$ cat src/rtl/ntsc_pkg.sv
// rtl/ntsc_pkg.sv - shared constants, state types and row helper for the fvh generator
package ntsc_pkg;

    localparam int COORD_W = 10;

    localparam int FVH_F = 2;
    localparam int FVH_V = 1;
    localparam int FVH_H = 0;

    localparam int ACT_W_DEF     = 720;
    localparam int HBLANK_DEF    = 138;
    localparam int ACT_LINES_DEF = 243;
    localparam int VBLANK_DEF    = 20;
    localparam int DV_DIV_DEF    = 2;

    typedef enum logic {H_ACTIVE = 1'b0, H_BLANK  = 1'b1} h_state_e;
    typedef enum logic {V_BLANK  = 1'b0, V_ACTIVE = 1'b1} v_state_e;
    typedef enum logic {RUN_STOP = 1'b0, RUN_GO   = 1'b1} run_state_e;

    // Interlaced frame row: even field on even rows, odd field on odd rows; wraps silently
    function automatic logic [COORD_W-1:0] frame_row(
        input logic [COORD_W-1:0] line,
        input logic [COORD_W-1:0] vblank,
        input logic               field
    );
        return ((line - vblank) << 1) | {{(COORD_W-1){1'b0}}, field};
    endfunction

endpackage

$ cat src/rtl/ntsc_fvh_gen_timing.sv
// rtl/ntsc_fvh_gen_timing.sv - div/pix/line/field counters with run/stop gating
module ntsc_timing_cnt
    import ntsc_pkg::*;
#(
    parameter int ACT_W     = ACT_W_DEF,
    parameter int HBLANK    = HBLANK_DEF,
    parameter int ACT_LINES = ACT_LINES_DEF,
    parameter int VBLANK    = VBLANK_DEF,
    parameter int DV_DIV    = DV_DIV_DEF
) (
    input  logic               clk_i,
    input  logic               rst_ni,
    input  logic               en_i,
    output logic               field_o,
    output logic               div_zero_o,
    output logic [COORD_W-1:0] pix_o,
    output logic [COORD_W-1:0] line_o,
    output h_state_e           h_state_o,
    output v_state_e           v_state_o
);

    localparam int DIV_W = 2;
    localparam logic [DIV_W-1:0]   DIV_LAST  = DIV_W'(DV_DIV - 1);
    localparam logic [COORD_W-1:0] PIX_LAST  = COORD_W'(ACT_W + HBLANK - 1);
    localparam logic [COORD_W-1:0] LINE_LAST = COORD_W'(VBLANK + ACT_LINES - 1);
    localparam logic [COORD_W-1:0] ACT_W_C   = COORD_W'(ACT_W);
    localparam logic [COORD_W-1:0] VBLANK_C  = COORD_W'(VBLANK);

    run_state_e         run_q, run_d;
    logic [DIV_W-1:0]   div_q, div_d;
    logic [COORD_W-1:0] pix_q, pix_d;
    logic [COORD_W-1:0] line_q, line_d;
    logic               field_q, field_d;
    logic               adv, div_wrap, pix_wrap, line_wrap;

    assign div_wrap  = (div_q == DIV_LAST);
    assign pix_wrap  = div_wrap && (pix_q == PIX_LAST);
    assign line_wrap = pix_wrap && (line_q == LINE_LAST);

    // Run control: en matters only while stopped or on the last clock of a field
    always_comb begin
        run_d = run_q;
        adv   = 1'b0;
        if (run_q == RUN_STOP) begin
            if (en_i) begin
                adv   = 1'b1;
                run_d = RUN_GO;
            end
        end else begin
            adv = 1'b1;
            if (line_wrap && !en_i) begin
                run_d = RUN_STOP;
            end
        end
    end

    // Cascaded counter advance; a stop at the field wrap leaves everything at field start
    always_comb begin
        div_d   = div_q;
        pix_d   = pix_q;
        line_d  = line_q;
        field_d = field_q;
        if (adv) begin
            div_d = div_wrap ? '0 : div_q + 1'b1;
            if (div_wrap) begin
                pix_d = (pix_q == PIX_LAST) ? '0 : pix_q + 1'b1;
            end
            if (pix_wrap) begin
                line_d = (line_q == LINE_LAST) ? '0 : line_q + 1'b1;
            end
            if (line_wrap) begin
                field_d = ~field_q;
            end
        end
    end

    // State registers, cleared straight to the stopped field-0 origin
    always_ff @(posedge clk_i or negedge rst_ni) begin
        if (!rst_ni) begin
            run_q   <= RUN_STOP;
            div_q   <= '0;
            pix_q   <= '0;
            line_q  <= '0;
            field_q <= 1'b0;
        end else begin
            run_q   <= run_d;
            div_q   <= div_d;
            pix_q   <= pix_d;
            line_q  <= line_d;
            field_q <= field_d;
        end
    end

    assign field_o    = field_q;
    assign div_zero_o = (div_q == '0);
    assign pix_o      = pix_q;
    assign line_o     = line_q;
    assign h_state_o  = (pix_q < ACT_W_C) ? H_ACTIVE : H_BLANK;
    assign v_state_o  = (line_q < VBLANK_C) ? V_BLANK : V_ACTIVE;

endmodule

$ cat src/rtl/ntsc_fvh_gen.sv
// rtl/ntsc_fvh_gen.sv - interlaced fvh/dv/pixel stream source fed from a frame-buffer read port
module ntsc_fvh_gen
    import ntsc_pkg::*;
#(
    parameter int ACT_W     = ACT_W_DEF,
    parameter int HBLANK    = HBLANK_DEF,
    parameter int ACT_LINES = ACT_LINES_DEF,
    parameter int VBLANK    = VBLANK_DEF,
    parameter int DV_DIV    = DV_DIV_DEF
) (
    input  logic               clk_i,
    input  logic               rst_ni,
    input  logic               en_i,
    output logic               rd_en_o,
    output logic [COORD_W-1:0] rd_col_o,
    output logic [COORD_W-1:0] rd_row_o,
    input  logic [7:0]         rd_data_i,
    output logic [2:0]         fvh_o,
    output logic               dv_o,
    output logic [7:0]         pixel_o,
    output logic               sof_o
);

    localparam logic [COORD_W-1:0] ACT_W_C  = COORD_W'(ACT_W);
    localparam logic [COORD_W-1:0] VBLANK_C = COORD_W'(VBLANK);

    logic               field, div_zero;
    logic [COORD_W-1:0] pix, line;
    h_state_e           h_state;
    v_state_e           v_state;

    ntsc_timing_cnt #(
        .ACT_W     (ACT_W),
        .HBLANK    (HBLANK),
        .ACT_LINES (ACT_LINES),
        .VBLANK    (VBLANK),
        .DV_DIV    (DV_DIV)
    ) u_timing (
        .clk_i      (clk_i),
        .rst_ni     (rst_ni),
        .en_i       (en_i),
        .field_o    (field),
        .div_zero_o (div_zero),
        .pix_o      (pix),
        .line_o     (line),
        .h_state_o  (h_state),
        .v_state_o  (v_state)
    );

    logic               strobe_d;
    logic [2:0]         fvh_d;
    logic [COORD_W-1:0] rd_row_d;
    logic               sof_d;

    logic               rd_en_q;
    logic [COORD_W-1:0] rd_col_q, rd_row_q;
    logic [2:0]         fvh1_q, fvh2_q;
    logic               sof1_q, sof2_q;
    logic               dv_q;
    logic [7:0]         pixel_q;

    assign strobe_d = div_zero && (h_state == H_ACTIVE) && (v_state == V_ACTIVE);
    assign rd_row_d = frame_row(line, VBLANK_C, field);
    // Field bit leaving 1 for 0 between consecutive stage-0 cycles marks start of frame
    assign sof_d    = !fvh_d[FVH_F] && fvh1_q[FVH_F];

    // Stage-0 sync word: field level, vblank level, single-clock hsync on every line
    always_comb begin
        fvh_d        = '0;
        fvh_d[FVH_F] = field;
        fvh_d[FVH_V] = (v_state == V_BLANK);
        fvh_d[FVH_H] = div_zero && (pix == ACT_W_C);
    end

    // Stage 1: issue the frame-buffer read and carry sync alongside it
    always_ff @(posedge clk_i or negedge rst_ni) begin
        if (!rst_ni) begin
            rd_en_q  <= 1'b0;
            rd_col_q <= '0;
            rd_row_q <= '0;
            fvh1_q   <= '0;
            sof1_q   <= 1'b0;
        end else begin
            rd_en_q  <= strobe_d;
            rd_col_q <= pix;
            rd_row_q <= rd_row_d;
            fvh1_q   <= fvh_d;
            sof1_q   <= sof_d;
        end
    end

    // Stage 2: capture returned pixel so dv, pixel, fvh and sof leave together
    always_ff @(posedge clk_i or negedge rst_ni) begin
        if (!rst_ni) begin
            dv_q    <= 1'b0;
            pixel_q <= '0;
            fvh2_q  <= '0;
            sof2_q  <= 1'b0;
        end else begin
            dv_q   <= rd_en_q;
            fvh2_q <= fvh1_q;
            sof2_q <= sof1_q;
            if (rd_en_q) begin
                pixel_q <= rd_data_i;
            end
        end
    end

    assign rd_en_o  = rd_en_q;
    assign rd_col_o = rd_col_q;
    assign rd_row_o = rd_row_q;
    assign fvh_o    = fvh2_q;
    assign dv_o     = dv_q;
    assign pixel_o  = pixel_q;
    assign sof_o    = sof2_q;

endmodule

$ cat config.mk
export PLATFORM = asap7
export DESIGN_NAME = ntsc_fvh_gen
export DESIGN_NICKNAME = d
export VERILOG_FILES = /design/src/rtl/ntsc_pkg.sv /design/src/rtl/ntsc_fvh_gen_timing.sv /design/src/rtl/ntsc_fvh_gen.sv
export SDC_FILE = /design/constraint.sdc
export NUM_CORES = 1
export LEC_CHECK = 0
export BUFFER_PORTS_ARGS = -buffer_cell BUFx2_ASAP7_75t_R
export CELL_PAD_IN_SITES_DETAIL_PLACEMENT = 0
export CELL_PAD_IN_SITES_GLOBAL_PLACEMENT = 1
export CORE_ASPECT_RATIO = 0.6
export CORE_MARGIN = 1
export CORE_UTILIZATION = 35
export CORNER = BC
export CTS_CLUSTER_SIZE = 20
export DETAILED_ROUTE_END_ITERATION = 8
export GPL_TIMING_DRIVEN = 0
export PLACE_DENSITY = 0.65
export SLEW_MARGIN = 15
export SYNTH_ARGS = -nofsm -noshare
export SYNTH_HDL_FRONTEND = slang
export SYNTH_SLANG_ARGS = --single-unit
$ cat constraint.sdc
# times in ps, capacitances in fF
create_clock -name clk_i -period 450 [get_ports clk_i]
set_clock_uncertainty 5 [all_clocks]
set_input_delay 90 -clock clk_i [delete_from_list [all_inputs] [get_ports clk_i]]
set_output_delay 90 -clock clk_i [all_outputs]
set_load 5 [all_outputs]
$ cat asap7_excerpts/config.mk
# Some lines of asap7/config.mk
# A value set with ?= is a default, which the design's own settings replace.
export DONT_USE_CELLS          = *x1p*_ASAP7* *xp*_ASAP7*
export DONT_USE_CELLS          += SDF* ICG*
export IO_PLACER_H             ?= M4
export IO_PLACER_V             ?= M5
export PLACE_DENSITY ?= 0.60
export MIN_ROUTING_LAYER       ?= M2
export MIN_CLK_ROUTING_LAYER   ?= M4
export MAX_ROUTING_LAYER       ?= M7
$ cat asap7_excerpts/tech.lef
# Some lines of asap7/lef/asap7_tech_1x_201209.lef
LAYER M2
  TYPE ROUTING ;
  DIRECTION HORIZONTAL ;
  WIDTH 0.018 ;
  PITCH 0.045 0.036 ;
END M2
LAYER M3
  TYPE ROUTING ;
  DIRECTION VERTICAL ;
  PITCH 0.036 ;
  WIDTH 0.018 ;
END M3
LAYER M4
  TYPE ROUTING ;
  DIRECTION HORIZONTAL ;
  PITCH 0.048 ;
  WIDTH 0.024 ;
END M4
LAYER M5
  TYPE ROUTING ;
  DIRECTION VERTICAL ;
  PITCH 0.048 ;
  WIDTH 0.024 ;
END M5
LAYER M6
  TYPE ROUTING ;
  DIRECTION HORIZONTAL ;
  PITCH 0.064 ;
  WIDTH 0.032 ;
END M6
LAYER M7
  TYPE ROUTING ;
  DIRECTION VERTICAL ;
  PITCH 0.064 ;
  WIDTH 0.032 ;
  TYPE ROUTING ;
  DIRECTION VERTICAL ;
END M7
# Some lines of asap7/lef/asap7sc7p5t_28_R_1x_220121a.lef
SITE asap7sc7p5t
  CLASS CORE ;
  SIZE 0.054 BY 0.270 ;
END asap7sc7p5t
$ cat asap7_excerpts/setRC.tcl
# Some lines of asap7/setRC.tcl
# kohm/um and fF/um, for estimates until the routed wires are extracted.
set_layer_rc -layer M2 -resistance 4.62311E-02 -capacitance 1.84542E-01
set_layer_rc -layer M3 -resistance 3.63251E-02 -capacitance 1.53955E-01
set_layer_rc -layer M4 -resistance 2.03083E-02 -capacitance 1.89434E-01
set_layer_rc -layer M5 -resistance 1.93005E-02 -capacitance 1.71593E-01
set_layer_rc -layer M6 -resistance 1.18619E-02 -capacitance 1.76146E-01
set_layer_rc -layer M7 -resistance 1.25311E-02 -capacitance 1.47030E-01
set_wire_rc -signal -resistance 3.23151E-02 -capacitance 1.73323E-01
set_wire_rc -clock -resistance 5.13971E-02 -capacitance 1.44549E-01
$ cat asap7_excerpts/cells.lib
/* Excerpt of the cell library that the flow read, with its values unchanged. Cells: for some kinds
   of gate, the type with the most instances after synthesis of run 1. Some cells of the worst setup
   path after synthesis of run 1 are included. Delay tables are given for some arcs of that path,
   cut to the rows and columns near its slews and loads. All files have the units and conditions of
   the first. Everything else is left out. */
/* asap7/lib/NLDM/asap7sc7p5t_INVBUF_RVT_FF_nldm_220122.lib.gz */
library (asap7sc7p5t_INVBUF_RVT_FF_nldm_211120) {
  delay_model : table_lookup;
  capacitive_load_unit (1,ff);
  leakage_power_unit : "1pW";
  time_unit : "1ps";
  voltage_unit : "1V";
  nom_temperature : 0;
  nom_voltage : 0.77;
  operating_conditions (PVT_0P77V_0C) {
    process : 1;
    temperature : 0;
    voltage : 0.77;
  }
  lu_table_template (delay_template_7x7_x1) {
    variable_1 : input_net_transition;
    variable_2 : total_output_net_capacitance;
  }
  cell (BUFx3_ASAP7_75t_R) {
    area : 0.08748;
    pin (Y) {
      direction : output;
      function : "A";
      timing () {
        related_pin : "A";
        timing_sense : positive_unate;
        timing_type : combinational;
        cell_fall (delay_template_7x7_x1) {
          index_1 ("5, 10");
          index_2 ("5.76, 11.52, 23.04");
          values ( \
            "16.5021, 21.2998, 30.376", \
            "18.1104, 22.91, 31.9999" \
          );
        }
      }
    }
    pin (A) {
      direction : input;
      capacitance : 0.693513;
    }
  }
  cell (INVx1_ASAP7_75t_R) {
    area : 0.04374;
    leakage_power () {
      value : 32.6162;
    }
    pin (Y) {
      direction : output;
      function : "!A";
    }
    pin (A) {
      direction : input;
      capacitance : 0.683716;
    }
  }
}
/* asap7/lib/NLDM/asap7sc7p5t_SIMPLE_RVT_FF_nldm_211120.lib.gz */
library (asap7sc7p5t_SIMPLE_RVT_FF_nldm_250407) {
  lu_table_template (delay_template_7x7) {
    variable_1 : input_net_transition;
    variable_2 : total_output_net_capacitance;
  }
  cell (AND2x2_ASAP7_75t_R) {
    area : 0.08748;
    cell_leakage_power : 91.3895;
    leakage_power () {
      value : 91.3895;
    }
    pin (Y) {
      direction : output;
      function : "(A * B)";
      timing () {
        related_pin : "B";
        timing_sense : positive_unate;
        timing_type : combinational;
        cell_fall (delay_template_7x7) {
          index_1 ("5, 10");
          index_2 ("2.88, 5.76");
          values ( \
            "16.1726, 19.993", \
            "17.8149, 21.6388" \
          );
        }
      }
    }
    pin (A) {
      direction : input;
      capacitance : 0.565527;
    }
    pin (B) {
      direction : input;
      capacitance : 0.577011;
    }
  }
  cell (OR4x1_ASAP7_75t_R) {
    area : 0.10206;
    pin (Y) {
      direction : output;
      function : "(A) + (B) + (C) + (D)";
      timing () {
        related_pin : "C";
        timing_sense : positive_unate;
        timing_type : combinational;
        cell_fall (delay_template_7x7) {
          index_1 ("10, 20, 40");
          index_2 ("1.44, 2.88");
          values ( \
            "28.7735, 33.4832", \
            "30.5369, 35.2469", \
            "33.6204, 38.3894" \
          );
        }
      }
    }
    pin (A) {
      direction : input;
      capacitance : 0.65693;
    }
    pin (B) {
      direction : input;
      capacitance : 0.613645;
    }
    pin (C) {
      direction : input;
      capacitance : 0.612334;
    }
    pin (D) {
      direction : input;
      capacitance : 0.630443;
    }
  }
  cell (XNOR2x2_ASAP7_75t_R) {
    area : 0.16038;
    cell_leakage_power : 154.365;
    leakage_power () {
      value : 154.365;
    }
    pin (Y) {
      direction : output;
      function : "(A * B) + (!A * !B)";
    }
    pin (A) {
      direction : input;
      capacitance : 1.08224;
    }
    pin (B) {
      direction : input;
      capacitance : 1.01434;
    }
  }
  cell (XOR2x2_ASAP7_75t_R) {
    area : 0.16038;
    pin (Y) {
      direction : output;
      function : "(A * !B) + (!A * B)";
      timing () {
        related_pin : "B";
        timing_sense : non_unate;
        timing_type : combinational;
        cell_rise (delay_template_7x7) {
          index_1 ("10, 20, 40");
          index_2 ("1.44, 2.88, 5.76");
          values ( \
            "25.3921, 28.0178, 32.4869", \
            "28.3523, 30.9757, 35.4471", \
            "32.7811, 35.3928, 39.8584" \
          );
        }
      }
    }
    pin (A) {
      direction : input;
      capacitance : 0.995826;
    }
    pin (B) {
      direction : input;
      capacitance : 1.08174;
    }
  }
}
/* asap7/lib/NLDM/asap7sc7p5t_SEQ_RVT_FF_nldm_220123.lib */
library (asap7sc7p5t_SEQ_RVT_FF_nldm_220123) {
  cell (DFFASRHQNx1_ASAP7_75t_R) {
    area : 0.37908;
    leakage_power () {
      value : 190.671;
    }
    pin (QN) {
      direction : output;
      function : "IQN";
    }
    pin (CLK) {
      direction : input;
      capacitance : 0.503152;
    }
    pin (D) {
      direction : input;
      capacitance : 0.623429;
    }
    pin (RESETN) {
      direction : input;
      capacitance : 0.802909;
    }
    pin (SETN) {
      direction : input;
      capacitance : 1.16446;
    }
    ff (IQN,IQNN) {
      clear : "!SETN";
      clocked_on : "CLK";
      next_state : "!D";
      preset : "!RESETN";
    }
  }
}
The excerpt's cells in the synthesized netlist of run 1
{"lib_cell": "DFFASRHQNx1", "count": 61, "total_area_um2": 23.124}
{"lib_cell": "INVx1", "count": 55, "total_area_um2": 2.406}
{"lib_cell": "XNOR2x2", "count": 14, "total_area_um2": 2.245}
{"lib_cell": "AND2x2", "count": 14, "total_area_um2": 1.225}
{"lib_cell": "OR4x1", "count": 10, "total_area_um2": 1.021}
{"lib_cell": "XOR2x2", "count": 3, "total_area_um2": 0.481}
{"lib_cell": "BUFx3", "count": 2, "total_area_um2": 0.175}
{"lib_cell": "types not in the excerpt (20)", "count": 73, "total_area_um2": 7.028}
{"lib_cell": "all cells", "count": 232, "total_area_um2": 37.704}

Worst setup path after synthesis of run 1, arc by arc
No wires, ideal clock.
{"block": "synth_path_start", "path_type": "input-to-reg", "port_arrival_ps": 90.0}
{"lib_cell": "INVx1", "arc": "A to Y", "edges": "rise to fall", "input_transition_ps": 0.0, "fanout": 2, "load_cap_fF": 1.21, "cell_delay_ps": 4.4}
{"lib_cell": "AND2x2", "arc": "B to Y", "edges": "fall to fall", "input_transition_ps": 6.5, "fanout": 6, "load_cap_fF": 4.18, "cell_delay_ps": 18.4}
{"lib_cell": "OR4x1", "arc": "D to Y", "edges": "fall to fall", "input_transition_ps": 13.9, "fanout": 1, "load_cap_fF": 0.69, "cell_delay_ps": 26.8}
{"lib_cell": "BUFx3", "arc": "A to Y", "edges": "fall to fall", "input_transition_ps": 9.8, "fanout": 9, "load_cap_fF": 7.75, "cell_delay_ps": 19.7}
{"lib_cell": "OR4x1", "arc": "C to Y", "edges": "fall to fall", "input_transition_ps": 15.9, "fanout": 2, "load_cap_fF": 1.68, "cell_delay_ps": 30.6}
{"lib_cell": "XOR2x2", "arc": "B to Y", "edges": "fall to rise", "input_transition_ps": 15.3, "fanout": 1, "load_cap_fF": 0.62, "cell_delay_ps": 25.5}
{"block": "synth_path_end", "arrival_ps": 215.3, "required_time_ps": 430.3, "path_slack_ps": 215.0}

==> results of run 1 <==
## flip-flops by register name (all words and copies together), names as in the netlist
name	cells
rd_en_o	1
sof_o	1
u_timing.pix_o	10
sof1_q	1
u_timing.run_q	1
dv_o	1
rd_col_o	10
pixel_o	8
u_timing.field_o	1
u_timing.line_o	10
fvh_o	3
u_timing.div_q	2
rd_row_o	10
fvh1_q	2
## worst paths after layout
kind | depth (start not counted) | to | slack, ps
worst max-delay path | 3 | rd_en_o | 189
worst min-delay path | 0 | rd_row_o[3] | 22
worst max register to register | 5 | u_timing.line_o[9] | 217
worst min register to register | 0 | rd_row_o[3] | 22
max in group asynchronous | 1 | pixel_o[4] | 321
min in group asynchronous | 1 | u_timing.line_o[5] | 76
## routing by layer
layer	wire, µm	part of all wire, %
M6	0	0
M2	302	48
M4	54	8.6
M7	0	0
M3	254	40
M5	19	3.0
## metrics by stage
step                      total power [mW]  instances  cell area (µm²)
after detailed placement             0.338        394             45.2
after global routing                 0.523        410             47.1
after CTS                            0.510        410             47.1
final                                0.506        410             47.1
after floorplan                      0.307        292             40.3
after global placement               0.338        394             45.2
## cell type report
cell class	count	area, µm²
plain buffers	9	0.831
clock buffers	12	1.56
clock inverters	4	0.335
fillers	566	57.3
inverters	58	2.58
multi-input cells	103	11.1
flip-flops and latches	61	23.1
well taps	58	1.69
tie cells	61	2.67
repair buffers	44	3.21
## cell families after synthesis
family                    share of synthesized area (%)
and+or+nand+nor                                    15.2
xor gates and xnor gates                           7.70
AOI/OAI and AO/OA                                  6.57
other                                             0.116
DFF                                                61.3
buffers and inverters                              9.05
## layout by cell type, fill, tap and decap left out, drive strengths merged
cell	synthesis	routed
OR2	6	6
AND4	5	5
OA211	1	1
TIEHI	1	61
INV	58	62
BUF	9	65
OAI21	6	6
AOI21	2	2
AND3	8	8
XOR2	3	3
OR5	2	2
AND2	14	14
XNOR2	15	15
NOR2	1	1
NAND3	1	1
AO21	14	14
DFFASRHQN	61	61
OR3	8	8
OA21	2	2
OR4	10	10
NAND2	3	3
AND5	2	2
## where the power goes
part | switching, mW | internal (mW)
sequential | 0.0255 | 0.190
clock | 0.0800 | 0.0926
combinational | 0.0676 | 0.0499
==> impl_metrics.tcl, run 1 <==
set metrics [dict create \
    postCtsResizedCells 0 \
    crit_fanout 10 \
    final-setup-viol-count 0 \
    finalMaxSlewViolations 0 \
    rsz0062_at_grt "no" \
    synthMostInstantiatedCell "DFFASRHQNx1" \
    placementRows 29 \
    viasPerCell 5.55 \
    ir_drop_v 0.00203 \
    grt_pass1_wl_um 1020 \
    start_kind "flip-flop" \
    dieWidth_um 15.4 \
    drtIter0Drc 58 \
    synth_area_leader_cell "DFFASRHQNx1" \
    netlist_area_um2 37.7 \
    synth_top_area_share_pct 61.3 \
    post-route-util_pct 45.1 \
    relSlewSlack_pct 34.8 \
    cts-hold-fix-buffers 0 \
    post_drt_wl_per_cell_um 1.54 \
    ys_async_sr_fraction_pct 100 \
    via_count 2277 \
    synth_flop_cell "DFFASRHQNx1" \
    synth.avg_cell_area_um2 0.163 \
    diodes 0 \
    cpMaxStageDelayCell "DFFASRHQNx1" \
    area_growth_pct 25.0 \
    drive_above_1_share_pct 31.8 \
    clockBufferDepth 2 \
    io_pins 45 \
    start_util_pct 36.1 \
    min_path_type "reg2reg" \
    max-cap-violations 0 \
    top_usage_layer "M2" \
    cts_root_buffer "BUFx4" \
    gp_congestion 0.544 \
    period_share_pct 57.9 \
    fmax_mhz 3840 \
    setup-tns-final_ps 0 \
    clock_sinks 61 \
    synth-warning-count 1 \
    postCtsSetupRepairBufs 0 \
    worst_pin_slew_ps 209 \
    hold_viol 0 \
    hold_start "u_timing.line_o[2]" \
    core_um2 104 \
    syn_inst 232 \
    post-place-ws_ps 193 \
    synth_seq_cells 61 \
    r2r_start "u_timing.pix_o[3]" \
    path_delay_family "buffers and inverters" \
    dp.final_hpwl_um 446 \
    path_buf_inv 3 \
    gr-total-overflow 0 \
    clk_pin_slew_ps 16 \
    netlist_top_cells_count "61 x DFFASRHQNx1, 55 x INVx1, 14 x AND2x2, 14 x AO21x1, 14 x XNOR2x2" \
    status "finished clean" \
    drt-total-wl_um 631 \
    critPathCaptureType "output port" \
    worstPathArrival_ps 166 \
    worstSetupStartpoint "rd_en_o" \
    port_buffers 44 \
    grt_start_max_net_pins 62 \
    htreeDepth 3 \
    route.detailed.drc 0 \
    nets 358 \
    grt_use_m2_pct 13.5 \
    required_ps 355 \
    finalWorstSetupSlack_ps 189 \
    synth.top_cells.by_area "DFFASRHQNx1 61%, INVx1 6.4%, XNOR2x2 6.0%" \
    first_global_vias 2100 \
    clock_latency_ps 47 \
    firstDrtPassIters 4 \
    powerDensity_mw_per_mm2 10700 \
    min_period_ps 261 \
    grt_util_m4_pct 2.93 \
    antenna_left 0 \
    cts_tree "built" \
    critPathMaxStageDelay_ps 39 \
    cts_buffers 9 \
    worstSetupPathType "reg2out" \
    cellLeakagePower_nw 23.5 \
    ys_types 27 \
    dieArea_um2 155 \
    crit_path_frequent_cell "BUFx2" \
    grt_util_m3_pct 8.12 \
    critical_path.cell_chain "BUFx2 -> INVx1 -> BUFx2" \
    grt.total_usage_pct 5.34 \
    hold_ws_ps 22.3 \
    die_height_um 10.0 \
    synth-seq-area-share_pct 61.3 \
]
Note: power is estimated with default switching activity, not from simulation.
==> run 2: changes to the inputs <==
--- a/config.mk
+++ b/config.mk
@@ -15,7 +15,7 @@
 export CTS_CLUSTER_SIZE = 20
 export DETAILED_ROUTE_END_ITERATION = 8
 export GPL_TIMING_DRIVEN = 0
-export PLACE_DENSITY = 0.65
+export PLACE_DENSITY = 0.68
 export SLEW_MARGIN = 15
 export SYNTH_ARGS = -nofsm -noshare
 export SYNTH_HDL_FRONTEND = slang
==> constraint.sdc (replaced) <==
# times in ps, capacitances in fF
create_clock -name clk_i -period 210 [get_ports clk_i]
set_clock_uncertainty 5 [all_clocks]
set_input_delay 42 -clock clk_i [delete_from_list [all_inputs] [get_ports clk_i]]
set_output_delay 42 -clock clk_i [all_outputs]
set_load 5 [all_outputs]
==> impl_metrics.tcl, run 2 (synthesis results as in run 1) <==
set metrics [dict create \
    cts_root_buffer "BUFx4" \
    gp_congestion 0.549 \
    area_growth_pct 31.1 \
    clk_pin_slew_ps 16 \
    placementRows 29 \
    status "finished clean" \
    start_util_pct 36.1 \
    gr-total-overflow 0 \
    diodes 0 \
    clock_sinks 61 \
    firstDrtPassIters 3 \
    clockBufferDepth 2 \
    antenna_left 0 \
    drive_above_1_share_pct 36.4 \
    drt-total-wl_um 648 \
    port_buffers 44 \
    max-cap-violations 0 \
    worstSetupPathType "reg2reg" \
    critPathCaptureType "flip-flop" \
    worstPathArrival_ps 235 \
    crit_fanout 9 \
    dp.final_hpwl_um 438 \
    finalMaxSlewViolations 0 \
    htreeDepth 3 \
    drtIter0Drc 44 \
    post_drt_wl_per_cell_um 1.49 \
    nets 382 \
    cts_buffers 9 \
    hold_ws_ps 2.00 \
    rsz0062_at_grt "yes" \
    dieArea_um2 155 \
    grt.total_usage_pct 5.41 \
    grt_pass1_wl_um 1040 \
    via_count 2394 \
    powerDensity_mw_per_mm2 23600 \
    grt_start_max_net_pins 62 \
    clock_latency_ps 47 \
    route.detailed.drc 0 \
    min_period_ps 207 \
    setup-tns-final_ps 0 \
    die_height_um 10.0 \
    ir_drop_v 0.00479 \
    cts_tree "built" \
    min_path_type "in2reg" \
    hold_viol 0 \
    rrSetupSlack_ps 3 \
    required_ps 237 \
    final-setup-viol-count 0 \
    start_kind "flip-flop" \
    core_um2 104 \
    worst_pin_slew_ps 219 \
    io_pins 45 \
    fmax_mhz 4820 \
    cellLeakagePower_nw 26.3 \
    period_share_pct 98.8 \
    relSlewSlack_pct 31.5 \
    first_global_vias 2111 \
    viasPerCell 5.52 \
    mostFrequentLayoutCells "61 x DFFASRHQNx1, 61 x TIEHIx1, 54 x INVx1, 54 x BUFx2, 20 x BUFx3" \
    dieWidth_um 15.4 \
]
## run 2: where the power goes
part	leakage (nW)	switching [mW]	total, mW	internal, mW
registers	6.82	0.0289	0.436	0.408
clock network	1.79	0.169	0.407	0.238
logic	17.7	0.181	0.324	0.143
## run 2: cell type report
cell class                 count  area [µm²]
multi-input combinational    103        11.1
tie                           61        2.67
clock buffer                  13        1.85
buffer                         9       0.889
tap                           58        1.69
fill                         572        55.0
timing repair buffer          68        5.23
inverter                      58        2.60
clock inverter                 3       0.262
sequential                    61        23.1
## run 2: what timing repair did
item                                    in CTS  in global routing
pin swaps                                    6                  4
setup buffers                               13                  6
endpoints found under the setup margin       8                  3
hold endpoints to repair                     0                  5
hold buffers                                 0                  5
gates resized for setup                      1                  0
## run 2: layer usage
layer  wire [µm]  GRT usage, %
M3           252          8.02
M2           314          14.0
M6             0             0
M7             0             0
M5            16          1.46
M4            64          3.43
## run 2: critical path, cell delays in order (launching register included)
cell and delay, ps:
DFFASRHQNx1 45, INVx1 10, OR3x1 20, BUFx3 14, OR4x1 28, BUFx6f 17
OR4x1 27, XOR2x2 25
## run 2: path summary, 6_finish.rpt
check / start / endpoint / cells after the start
max: u_timing.div_q[1] / u_timing.line_o[9] / 7
min: rd_data_i[6] / pixel_o[6] / 2
max reg2reg: u_timing.div_q[1] / u_timing.line_o[9] / 7
min reg2reg: u_timing.line_o[2] / rd_row_o[3] / 0
max in group asynchronous: rst_ni / u_timing.line_o[5] / 1
min in group asynchronous: rst_ni / sof_o / 1
## run 2: through the flow
stage | worst slack, ps | power [mW] | std cells | cell area (µm²) | utilization [%]
6_report | 2.61 | 1.17 | 434 | 49.4 | 47.3
5_1_grt | -1.75 | 1.20 | 434 | 49.4 | 47.3
4_1_cts | -0.449 | 1.17 | 423 | 48.6 | 46.5
3_5_place_dp | -10.5 | 0.724 | 394 | 45.3 | 43.4
3_3_place_gp | -11.2 | 0.723 | 394 | 45.3 | 43.4
2_1_floorplan | -1.99 | 0.657 | 292 | 40.4 | -
==> run 3: changes to the inputs <==
--- a/config.mk
+++ b/config.mk
@@ -16,6 +16,7 @@
 export DETAILED_ROUTE_END_ITERATION = 8
 export GPL_TIMING_DRIVEN = 0
 export PLACE_DENSITY = 0.68
+export REMOVE_ABC_BUFFERS = 1
 export SLEW_MARGIN = 15
 export SYNTH_ARGS = -nofsm -noshare
 export SYNTH_HDL_FRONTEND = slang
==> impl_metrics.tcl, run 3 (synthesis results as in run 1) <==
set metrics [dict create \
    area_growth_pct 29.0 \
    p_int_uw 762 \
    cts_tree "built" \
    rr_endpoint "u_timing.line_o[9]" \
    required_ps 236 \
    mostFrequentLayoutCells "61 x DFFASRHQNx1, 61 x TIEHIx1, 54 x INVx1" \
    r2r_start "u_timing.pix_o[7]" \
    first_global_vias 2127 \
    worstPathArrival_ps 241 \
    grt_pass1_wl_um 1050 \
    die_height_um 10.0 \
    hold_viol 0 \
    critPathCaptureType "flip-flop" \
    worstSetupPathType "reg2reg" \
    rrSetupSlack_ps -5 \
    finalWorstSetupSlack_ps -5.23 \
    powerDensity_mw_per_mm2 22900 \
    drtIter0Drc 70 \
    core_um2 104 \
    power_mw 1.12 \
    nFillCells 545 \
    ir_drop_v 0.00539 \
    final-setup-viol-count 2 \
    grt.total_usage_pct 5.46 \
    cellLeakagePower_nw 25.6 \
    viasPerCell 5.53 \
    cp.depth 5 \
    relSlewSlack_pct 30.0 \
    min_period_ps 215 \
    gp_congestion 0.545 \
    port_buffers 44 \
    firstDrtPassIters 3 \
    hold_start "en_i" \
    start_kind "flip-flop" \
    post-route-util_pct 46.6 \
    min_path_type "in2reg" \
    max-cap-violations 0 \
    reg2reg_depth 5 \
    m2_length_um 313 \
    worst_pin_slew_ps 224 \
    share_comb_of_total_power_pct 27.6 \
    cts_buffers 9 \
    finalMaxSlewViolations 0 \
    m3_wirelength_um 254 \
    multi_input_area_um2 11.3 \
    fmax_mhz 4650 \
    dieWidth_um 15.4 \
    hold_depth 2 \
    route.detailed.drc 0 \
    drive_above_1_share_pct 35.1 \
    status "finished, violations left" \
    io_pins 45 \
    clock_sinks 61 \
    antenna_left 0 \
    crit_fanout 6 \
    start_util_pct 36.1 \
    switchingPower_uw 354 \
    via_count 2351 \
    period_share_pct 102 \
    diodes 0 \
    dp.cells 385 \
    cpMaxStageDelayCell "DFFASRHQNx1" \
    post_drt_wl_per_cell_um 1.52 \
    cts-hold-fix-buffers 0 \
    seqPwrFrac_pct 39.8 \
    post-place-ws_ps -52.1 \
    clockBufferDepth 2 \
    violations "setup timing" \
    dp.final_hpwl_um 429 \
    m4_wirelength_um 59 \
    clock_latency_ps 45 \
    grt_start_max_net_pins 62 \
    clk_pin_slew_ps 14 \
    hold_ws_ps 3.71 \
    hold_end "u_timing.run_q" \
    gr-total-overflow 0 \
    path_buf_inv 1 \
    nets 375 \
    pwr-share-clk_pct 32.6 \
    drt-total-wl_um 644 \
    path_delay_family "simple AND/OR/NAND/NOR gates" \
    dieArea_um2 155 \
    rsz0062_at_grt "yes" \
    placementRows 29 \
    critical_path.cell_chain "INVx2 -> OR5x1 -> OR4x2 -> OR4x1 -> XOR2x2" \
    cts_root_buffer "BUFx4" \
    htreeDepth 3 \
    sw_frac_of_total_pct 31.7 \
    critPathMaxStageDelay_ps 46 \
    seqCellArea_um2 23.1 \
    fin_cells 425 \
    dr.max_layer_used "M5" \
]
## run 3: cell count changes in the layout (fill, tap and decap cells not counted)
cell	before	now
OR4x2	0	1
BUFx3	20	24
INVx4	3	0
BUFx6f	3	1
BUFx12	4	1
OR3x1	8	7
BUFx8	0	4
BUFx2	54	44
OR3x2	0	1
## run 3: how the worst max path moves through the flow
stage	slack, ps	start	to
floorplan	-34	u_timing.div_q[1]	u_timing.line_o[9]
global placement	-51	u_timing.div_q[1]	u_timing.line_o[9]
detailed placement	-52	u_timing.div_q[1]	u_timing.line_o[9]
CTS	-7	u_timing.line_o[1]	u_timing.line_o[9]
global route	-8	u_timing.pix_o[7]	u_timing.line_o[9]
finish	-5	u_timing.pix_o[7]	u_timing.line_o[9]
## run 3: what timing repair did
item                                    4_1_cts  5_1_grt
pin swaps                                     4        4
cloned                                        1        0
setup buffers                                12       13
resized for setup                             3        0
endpoints found under the setup margin       15        7
endpoints found under the hold margin         0        0
## run 3: area by class of cell
type | count | share of cell area (%)
clock buffers | 14 | 3.81
flip-flops and latches | 61 | 47.5
repair buffers | 69 | 11.2
multi-input cells | 104 | 23.1
tie cells | 61 | 5.49
well taps | 58 | 3.48
inverters | 58 | 5.34
## run 3: power groups by stage
stage / clock (mW) / combinational [mW] / sequential (mW)
2_1_floorplan: 0 / 0.193 / 0.462
3_3_place_gp: 0 / 0.250 / 0.470
3_5_place_dp: 0 / 0.250 / 0.471
4_1_cts: 0.371 / 0.293 / 0.445
5_1_grt: 0.382 / 0.324 / 0.448
6_report: 0.364 / 0.308 / 0.444
## run 3: metrics by stage
stage,setup TNS (ps),instance area (µm²)
after floorplan,-195,39.5
after global placement,-386,44.4
after detailed placement,-402,44.4
after CTS,-6.80,47.4
after global routing,-15.5,48.6
final,-7.14,48.6
## run 3: routing by layer
metal  GRT usage, %  vias up
M1                -      919
M2             14.4     1296
M3             8.10      115
M4             2.70       21
M5             1.87        0
M6                0        0
M7                0        -
